**src/rtl/fp_operand_queue.sv**
```systemverilog
// Operand queue in front of add_sub_main: buffers {a, b, op} with per-operand
// IEEE-754 class bits and a wrapping sequence tag, strict FIFO order.
module fp_operand_queue #(
    parameter int WIDTH = 32,
    parameter int DEPTH = 4
) (
    input  logic                     clk,
    input  logic                     rst_n,
    input  logic                     flush,
    input  logic                     in_valid,
    output logic                     in_ready,
    input  logic [WIDTH-1:0]         in_a,
    input  logic [WIDTH-1:0]         in_b,
    input  logic                     in_op,
    output logic                     out_valid,
    input  logic                     out_ready,
    output logic [WIDTH-1:0]         a,
    output logic [WIDTH-1:0]         b,
    output logic                     operation_select,
    output logic [1:0]               class_a,
    output logic [1:0]               class_b,
    output logic [7:0]               tag,
    output logic [$clog2(DEPTH):0]   count
);

    localparam int AW = $clog2(DEPTH);
    localparam int CW = AW + 1;

    typedef struct packed {
        logic [WIDTH-1:0] a;
        logic [WIDTH-1:0] b;
        logic             op;
        logic [1:0]       ca;
        logic [1:0]       cb;
        logic [7:0]       tag;
    } entry_t;

    // Sign is not part of the magnitude passed in, so +/- forms classify alike.
    function automatic logic [1:0] f_class(input logic [WIDTH-2:0] mag);
        logic [7:0]       exp_f;
        logic [WIDTH-10:0] mant_f;
        exp_f  = mag[WIDTH-2 -: 8];
        mant_f = mag[WIDTH-10:0];
        if (exp_f == 8'hFF && mant_f != '0)
            f_class = 2'b11;
        else if (exp_f == 8'hFF)
            f_class = 2'b10;
        else if (exp_f == 8'h00 && mant_f == '0)
            f_class = 2'b01;
        else
            f_class = 2'b00;
    endfunction

    entry_t          r_mem [DEPTH];
    logic [AW-1:0]   r_wr_ptr;
    logic [AW-1:0]   r_rd_ptr;
    logic [CW-1:0]   r_count;
    logic [7:0]      r_tag_cnt;

    logic            w_push;
    logic            w_pop;
    entry_t          w_entry;
    entry_t          w_head;

    assign in_ready  = (r_count < CW'(DEPTH));
    assign out_valid = (r_count != '0);
    assign count     = r_count;

    assign w_push = in_valid && in_ready;
    assign w_pop  = out_valid && out_ready;

    always_comb begin
        w_entry     = '0;
        w_entry.a   = in_a;
        w_entry.b   = in_b;
        w_entry.op  = in_op;
        w_entry.ca  = f_class(in_a[WIDTH-2:0]);
        w_entry.cb  = f_class(in_b[WIDTH-2:0]);
        w_entry.tag = r_tag_cnt;
    end

    // Storage is not reset; the empty-gated head mux hides stale contents.
    always_ff @(posedge clk) begin
        if (w_push && !flush)
            r_mem[r_wr_ptr] <= w_entry;
    end

    always_ff @(posedge clk or negedge rst_n) begin
        if (!rst_n) begin
            r_wr_ptr  <= '0;
            r_rd_ptr  <= '0;
            r_count   <= '0;
            r_tag_cnt <= '0;
        end else if (flush) begin
            r_wr_ptr  <= '0;
            r_rd_ptr  <= '0;
            r_count   <= '0;
        end else begin
            if (w_push) begin
                r_wr_ptr  <= r_wr_ptr + AW'(1);
                r_tag_cnt <= r_tag_cnt + 8'd1;
            end
            if (w_pop)
                r_rd_ptr <= r_rd_ptr + AW'(1);
            if (w_push && !w_pop)
                r_count <= r_count + CW'(1);
            else if (w_pop && !w_push)
                r_count <= r_count - CW'(1);
        end
    end

    always_comb begin
        w_head = '0;
        if (out_valid)
            w_head = r_mem[r_rd_ptr];
    end

    assign a                = w_head.a;
    assign b                = w_head.b;
    assign operation_select = w_head.op;
    assign class_a          = w_head.ca;
    assign class_b          = w_head.cb;
    assign tag              = w_head.tag;

endmodule
```
**config.mk**
```make
export PLATFORM = asap7
export DESIGN_NAME = fp_operand_queue
export DESIGN_NICKNAME = d
export VERILOG_FILES = /design/src/rtl/fp_operand_queue.sv
export SDC_FILE = /design/constraint.sdc
export NUM_CORES = 1
export LEC_CHECK = 0
export BUFFER_PORTS_ARGS = -buffer_cell BUFx4_ASAP7_75t_R
export CORE_MARGIN = 0.75
export CORE_UTILIZATION = 55
export CORNER = BC
export CTS_CLUSTER_DIAMETER = 40
export CTS_CLUSTER_SIZE = 8
export DETAILED_ROUTE_END_ITERATION = 12
export PLACE_DENSITY = 0.76
export SYNTH_ARGS = -nofsm -noshare
export SYNTH_HDL_FRONTEND = slang
export SYNTH_SLANG_ARGS = --single-unit
```
**constraint.sdc**
```tcl
# times in ps, capacitances in fF
create_clock -name clk -period 320 [get_ports clk]
set_input_delay 64 -clock clk [delete_from_list [all_inputs] [get_ports clk]]
set_output_delay 64 -clock clk [all_outputs]
set_load 2 [all_outputs]
```
==> results.yml, run 1 <==
drt:
  routed_wirelength_mm: 4.723
  first_pass_iters: 3
  vias_per_cell: 7.624
  wl_per_cell_um: 2.343
  dr_wl_m4_um: 532
  dr_wl_m3_mm: 2.234
  highest_layer: "M5"
  vias: 15370
  drtIter0Drc: 391
  drc_errors: 0
  wl_m2_mm: 1.840
  route.antenna.remaining_nets: 0
clock_tree:
  cts_buffer_depth: 3
  clkTransAtPathRegs_ps: 10
  cts.sinks: 323
  htreeDepth: 2
  worstSkewPairLatency_ps: 77
  numCtsBuffers: 46
  cts_tree: "done"
  root_buffer: "BUFx4"
timing:
  rsz0062_at_grt: "true"
  worst_slack_ps: -12.34
  fin_crit_ps: 332.3
  slew_headroom_pct: 54.01
  tightestPinTransition_ps: 147.2
  hold_viol_final: 0
  fin_skew_ps: 6.223
  tns_ps: -127.2
  fmax_ghz: 3.009
  setup_violations: 29
  finalCritPeriodShare_pct: 103.9
  timing.hold.ws_ps: 8.393
  finalMaxSlewViolations: 0
critical_path:
  cp_top_family: "compound AO/OA/AOI/OAI gates"
  cp_data_required_time_ps: 256
  critPathMaxFanout: 78
  cp_cell_sequence: "BUFx12 -> OA211x2 -> OA21x2 -> BUFx4"
  crit_slowest_cell: "DFFASRHQNx1"
  max_stage_delay_ps: 51
  cp.arrival_ps: 268
  path_class: "reg -> out"
  cp-end-kind: "output port"
  startpoint_type: "flip-flop"
  crit_buf_inv: 2
run_status:
  failed_checks: "negative setup slack"
  status: "complete, but fails checks"
die:
  start_util_pct: 55.62
  rows: 73
  ioPinCount: 152
  die_h_um: 21.37
  core_area_um2: 390.6
  die-area_um2: 456.8
  dieWidth_um: 21.37
global_route:
  grt_pass1_wl_mm: 7.087
  grt_pass1_vias: 13970
  track_usage_pct: 11.90
  overflow: 0
  grt_max_degree: 79
finish:
  final_cell_mix: "DFFHQNx1, AO21x1, INVx1"
  layout-drive-gt1-share_pct: 40.00
  area_growth_syn_to_layout_pct: 15.97
  layout_commonest_cell: "DFFHQNx1"
  n_antenna_cell: 0
  finalInstanceArea_um2: 251.9
  fill_cells: 2038
  multiInputGateArea_um2: 106.1
  nets: 1933
  regArea_um2: 95.50
placement:
  post_dp_cell_area_um2: 231.3
  hpwlAfterDp_mm: 2.692
  gp_congestion: 0.5521
  portBuffers: 151
pwr:
  power_leakage_nw: 173.8
  power_density_nw_per_um2: 34490
  ir_worst_vdd_mv: 10.69
  p_total_mw: 8.689
logic_synthesis:
  ys_seq_area_share_pct: 43.96
  yosys-top-cells-area: "DFFHQNx1, AO21x1, OA211x2"
  syn_inst: 1709
  avgSynthCellArea_um2: 0.1271
  synth-seq-cells: 323
  ys_warn_count: 1
  ys.flop_type: "DFFHQNx1"
  async_flop_share_pct: 4.644
  ys_types: 29
  synth.largest_area_cell: "DFFHQNx1"
  synth_top_area_share_pct: 41.34
  synth_area_um2: 217.2
run:
  drv_cap: 0
hold_path:
  hp-class: "in -> reg"
[worst paths after layout]
kind	slack (ps)	from	endpoint	cells after the start
worst max-delay path	-12	r_rd_ptr[1]	a[31]	4
worst min-delay path	8	in_a[20]	r_mem[0][65]	2
worst max register to register	74	count[2]	r_mem[2][62]	6
worst min register to register	36	r_mem[0][7]	r_mem[0][7]	1
max in group asynchronous	271	rst_n	count[0]	4
min in group asynchronous	13	rst_n	r_tag_cnt[6]	3
[cell families (layout without fill, tap and decap cells)]
family | Yosys count | in the layout | synth area share, %
adders and majority gates | 1 | 1 | 0.09396
buffers and inverters | 299 | 446 | 8.242
AOI/OAI and AO/OA | 549 | 549 | 25.30
other | 1 | 15 | 0.02013
xor gates and xnor gates | 8 | 8 | 0.5906
and+or+nand+nor | 528 | 528 | 21.79
DFF | 323 | 323 | 43.96
[synth_stat cells, drive strengths merged, types with 2 or more instances]
master	count
DFFHQN	308
AO21	260
NAND2	190
INV	168
OA211	163
AND2	151
BUF	131
NOR2	131
OA21	102
AOI21	20
OR4	16
DFFASRHQN	15
OR5	13
AND4	9
OR3	8
XOR2	6
AND3	4
OAI21	4
NOR3	3
OR2	2
XNOR2	2
[per-layer routing]
metal  global-route usage, %  vias up
M1                         -     5938
M2                     29.39     8333
M3                     23.42      953
M4                     2.925      146
M5                     2.383        0
M6                         0        0
M7                         0        -
[through the flow]
stage               setup WS (ps)  util, %  instances
floorplan                   80.17        -       1723
CTS                        -4.439    62.29       1985
finish                     -12.34    64.50       2016
global route               -24.91    64.50       2016
global placement            52.08    59.23       1917
detailed placement          51.09    59.23       1917
[area by class of cell]
class / instances / area share [%]
Multi-Input combinational cell: 1086 / 42.10
Sequential cell: 323 / 37.91
Timing Repair Buffer: 222 / 11.46
Clock buffer: 54 / 3.571
Inverter: 168 / 2.928
Tap cell: 146 / 1.690
Tie cell: 15 / 0.2604
Clock inverter: 2 / 0.09259
[power breakdown]
part	switching (mW)	internal, mW	total [mW]
logic	1.67	2.33	4.00
clock network	0.546	0.729	1.27
registers	0.510	2.90	3.41
total	2.73	5.96	8.69
[flip-flops by register name, summed over array words and instances, names as in the netlist]
register and flops:
r_mem 308, r_rd_ptr 2, r_wr_ptr 2, count 3, r_tag_cnt 8
[repair_timing]
item,4_1_cts,5_1_grt
setup endpoints to repair,78,77
cloned,3,12
setup buffers,6,18
hold buffers,3,1
pin swaps,4,85
gates resized for setup,33,135
endpoints found under the hold margin,15,1
Power figures use the tool's default switching activity.
==> run 2: changes to the inputs <==
Settings changed: CORE_MARGIN 0.75 to 1.5.
==> results.yml, run 2 (synthesis gave the netlist of run 1 again) <==
drt:
  wl_per_cell_um: 2.391
  first_pass_iters: 4
  highest_layer: "M5"
  dr_wl_m4_um: 482
  vias_per_cell: 7.608
  wl_m2_mm: 1.942
  vias: 15320
  routed_wirelength_mm: 4.815
  drc_errors: 0
  drtIter0Drc: 329
  dr_wl_m3_mm: 2.237
  route.antenna.remaining_nets: 0
global_route:
  grt_pass1_wl_mm: 7.354
  overflow: 0
  grt_pass1_vias: 13870
  grt_max_degree: 83
  track_usage_pct: 10.66
pwr:
  ir_worst_vdd_mv: 11.83
  power_leakage_nw: 170.4
  pwr-share-seq_pct: 39.8
  p_int_mw: 5.868
  swShare_pct: 31.44
  p_clk_share_pct: 14.4
  power_frac_comb_pct: 45.8
  power_density_nw_per_um2: 34290
  power_switching_mw: 2.692
finish:
  nets: 1932
  area_growth_syn_to_layout_pct: 14.91
  top_register: "r_mem"
  n_antenna_cell: 0
  fill_cells: 2058
  final_cell_mix: "DFFHQNx1, AO21x1, INVx1"
  largest_reg_flops: 308
  layout_commonest_cell: "DFFHQNx1"
  layout-drive-gt1-share_pct: 39.56
  fin_util_pct: 63.91
critical_path:
  cp-end-kind: "output port"
  path_class: "reg -> out"
  worst-r2r-setup-slack_ps: 84
  crit_slowest_cell: "DFFASRHQNx1"
  reg2regPathDepth: 6
  crit_end: "b[7]"
  cp_cell_sequence: "BUFx6f -> BUFx10 -> NAND2x1 -> OA211x2 -> OA21x2 -> BUFx4"
  max_stage_delay_ps: 52
  critPathMaxFanout: 32
  r2r-start: "count[2]"
  startpoint: "r_rd_ptr[0]"
  cp_data_required_time_ps: 256
  cp.arrival_ps: 261
  r2r-end: "r_mem[0][60]"
  startpoint_type: "flip-flop"
timing:
  finalCritPeriodShare_pct: 101.5
  finalMaxSlewViolations: 0
  rsz0062_at_grt: "true"
  setup_violations: 37
  fin_skew_ps: 5.796
  fin_crit_ps: 324.6
  fmax_ghz: 3.080
  tightestPinTransition_ps: 113.8
  tns_ps: -67.90
  hold_viol_final: 0
  worst_slack_ps: -4.648
  slew_headroom_pct: 64.43
clock_tree:
  numCtsBuffers: 46
  clkTransAtPathRegs_ps: 11
  cts.sinks: 323
  cts_tree: "done"
  cts_buffer_depth: 3
  worstSkewPairLatency_ps: 76
  htreeDepth: 2
  root_buffer: "BUFx4"
die:
  die_h_um: 22.87
  dieWidth_um: 22.87
  ioPinCount: 152
  die-area_um2: 523.2
  rows: 73
  core_area_um2: 390.6
  start_util_pct: 55.62
hold_path:
  hp-class: "in -> reg"
placement:
  portBuffers: 151
  gp_congestion: 0.5336
  hpwlAfterDp_mm: 2.799
  dp_slack_ps: 61.15
run:
  drv_cap: 0
run_status:
  status: "complete, but fails checks"
  failed_checks: "negative setup slack"
==> run 2: per-layer routing <==
| layer | global-route usage (%) | vias to the layer above |
|---|---|---|
| M1 | - | 5935 |
| M2 | 26.24 | 8346 |
| M3 | 20.48 | 889 |
| M4 | 2.969 | 152 |
| M5 | 2.416 | 0 |
| M6 | 0 | 0 |
| M7 | 0 | - |
==> run 2: stage by stage <==
step,std cells,total power [mW],instance area (um^2),hold WS (ps)
after floorplan,1723,6.168,217.9,35.45
after global placement,1924,6.954,231.5,36.11
after detailed placement,1924,6.987,231.5,36.57
after CTS,2002,8.372,245.3,2.842
after global routing,2014,8.831,249.6,1.178
final,2014,8.560,249.6,6.411
==> run 2: area by class of cell <==
| type | instances | area (um^2) | area share [%] |
|---|---|---|---|
| clock inverters | 1 | 0.07290 | 0.02920 |
| inverters | 168 | 7.363 | 2.950 |
| flip-flops and latches | 323 | 95.50 | 38.26 |
| multi-input cells | 1086 | 105.6 | 42.32 |
| clock buffers | 54 | 8.733 | 3.499 |
| tie cells | 15 | 0.6561 | 0.2628 |
| repair buffers | 221 | 27.40 | 10.97 |
| well taps | 146 | 4.257 | 1.706 |
==> run 2: critical path: cells and delay by family, from the launching register on <==
kind	cells	cell delay [ps]
DFF	1	52
buffers and inverters	3	65
and+or+nand+nor	1	16
AOI/OAI and AO/OA	2	37
==> run 2: worst min path at each step <==
stage,start,to,slack (ps),cells after the start
final,flush,count[1],6,2
after detailed placement,r_mem[2][7],r_mem[2][7],37,1
after global placement,r_mem[2][5],r_mem[2][5],36,1
after global routing,flush,count[0],1,2
after floorplan,r_mem[0][0],r_mem[0][0],35,1
after CTS,flush,count[1],3,2
==> run 2: repair_timing <==
item	in CTS	in global routing
pin swaps	9	37
endpoints found under the hold margin	15	0
setup buffers	10	7
gates resized for setup	36	83
hold buffers	3	0
endpoints found under the setup margin	77	77
gates cloned	10	5
==> run 2: power groups by stage <==
stage	clock (mW)	sequential (mW)	combinational, mW
finish	1.23	3.41	3.92
floorplan	0	3.37	2.80
CTS	1.23	3.39	3.75
detailed placement	0	3.44	3.55
global route	1.29	3.44	4.10
global placement	0	3.43	3.52
==> run 3: changes to the inputs <==
Settings changed: CORE_UTILIZATION 55 to 54, PLACE_DENSITY 0.76 to 0.78.
Clock period 320 ps to 290 ps, I/O delays scaled along.
==> results.yml, run 3 (synthesis gave the netlist of run 1 again) <==
run_status:
  status: "complete, but fails checks"
  failed_checks: "negative setup slack"
global_route:
  grt_pass1_wl_mm: 7.564
  track_usage_pct: 10.87
  grt_max_degree: 69
  grt_pass1_vias: 14390
  overflow: 0
finish:
  nets: 1958
  layout_commonest_cell: "DFFHQNx1"
  area_growth_syn_to_layout_pct: 18.72
  layout-drive-gt1-share_pct: 41.94
  final_cell_mix: "DFFHQNx1, AO21x1, INVx1"
  largest_reg_flops: 308
  top_register: "r_mem"
  n_antenna_cell: 0
  final_cells: 2039
timing:
  finalCritPeriodShare_pct: 115.0
  slew_headroom_pct: 65.04
  tightestPinTransition_ps: 111.9
  fin_skew_ps: 4.374
  timing.hold.ws_ps: 5.385
  rsz0062_at_grt: "true"
  fin_crit_ps: 333.6
  fmax_ghz: 2.997
  worst_slack_ps: -43.64
  finalMaxSlewViolations: 0
  setup_violations: 77
  hold_viol_final: 0
drt:
  drc_errors: 0
  vias_per_cell: 7.585
  routed_wirelength_mm: 4.870
  first_pass_iters: 4
  drtIter0Drc: 365
  route.antenna.remaining_nets: 0
  wl_per_cell_um: 2.388
  vias: 15470
critical_path:
  worst-r2r-setup-slack_ps: 61
  max_stage_delay_ps: 49
  critPathMaxFanout: 30
  crit_slowest_cell: "DFFASRHQNx1"
  cp_data_required_time_ps: 232
  cp-end-kind: "output port"
  cp.arrival_ps: 276
  crit_buf_inv: 3
  cp_cell_sequence: "BUFx6f -> BUFx16f -> NAND2x1 -> OA211x2 -> OA21x2 -> BUFx4"
  cp_top_family: "buffers and inverters"
  startpoint_type: "flip-flop"
  path_class: "reg -> out"
pwr:
  power_density_nw_per_um2: 38150
  power_leakage_nw: 182.2
  ir_worst_vdd_mv: 11.91
hold_path:
  hp-class: "in -> reg"
placement:
  hpwlAfterDp_mm: 2.894
  dp.cells: 1931
  dp_slack_ps: 40.34
  portBuffers: 151
  gp_congestion: 0.5413
die:
  ioPinCount: 152
  die-area_um2: 531.6
  start_util_pct: 55.02
  core_area_um2: 394.9
  die_h_um: 23.06
  dieWidth_um: 23.06
  rows: 73
clock_tree:
  root_buffer: "BUFx4"
  cts_tree: "done"
  cts_buffer_depth: 3
  htreeDepth: 2
  numCtsBuffers: 46
  clkTransAtPathRegs_ps: 11
  worstSkewPairLatency_ps: 74
  cts.sinks: 323
run:
  drv_cap: 0
-- run 3: changes by cell type in the layout (fill, tap and decap cells not counted), sizes merged --
cell	before	now
BUF	275	301
INV	169	168
-- run 3: worst paths after layout --
path                       cells after the start            to   startpoint
setup / recovery                               6         a[25]  r_rd_ptr[0]
hold / removal                                 2  r_mem[0][39]     in_b[26]
setup reg to reg                               6  r_mem[0][66]     count[2]
hold reg to reg                                1   r_mem[2][3]  r_mem[2][3]
max in group asynchronous                      3  r_tag_cnt[1]        rst_n
min in group asynchronous                      3      count[1]        rst_n
-- run 3: through the flow --
step	area, um^2	setup TNS (ps)	utilization (%)	power, mW
finish	257.9	-1343	65.31	9.840
floorplan	217.9	0	-	6.806
CTS	254.8	-1145	64.54	9.744
detailed placement	232.6	0	58.90	7.728
global placement	232.6	0	58.90	7.686
global route	257.9	-2025	65.31	10.15
-- run 3: timing repair --
action | CTS | global route
resized for setup | 237 | 34
setup buffers | 8 | 1
hold buffers | 3 | 14
gates cloned | 25 | 3
setup endpoints to repair | 77 | 77
pin swaps | 86 | 57
endpoints found under the hold margin | 17 | 20
-- run 3: metal layers --
metal / global-route usage [%] / wire [um] / up-vias
M1: - / - / 5986
M2: 25.67 / 1866 / 8417
M3: 21.94 / 2352 / 922
M4: 2.756 / 505 / 141
M5: 2.567 / 146 / 0
M6: 0 / 0 / 0
M7: 0 / 0 / -
-- run 3: layout make-up --
| type | count | area [um^2] |
|---|---|---|
| Clock buffer | 54 | 8.938 |
| Timing Repair Buffer | 247 | 33.80 |
| Fill cell | 1957 | 137.0 |
| Tap cell | 146 | 4.257 |
| Sequential cell | 323 | 95.50 |
| Tie cell | 15 | 0.6561 |
| Inverter | 168 | 7.363 |
| Multi-Input combinational cell | 1086 | 107.4 |
-- run 3: where the power goes --
| part | total (mW) | leakage, nW | internal (mW) | switching (mW) |
|---|---|---|---|---|
| Sequential | 3.79 | 49.3 | 3.20 | 0.590 |
| Combinational | 4.68 | 125 | 2.76 | 1.92 |
| Clock | 1.37 | 7.71 | 0.787 | 0.578 |
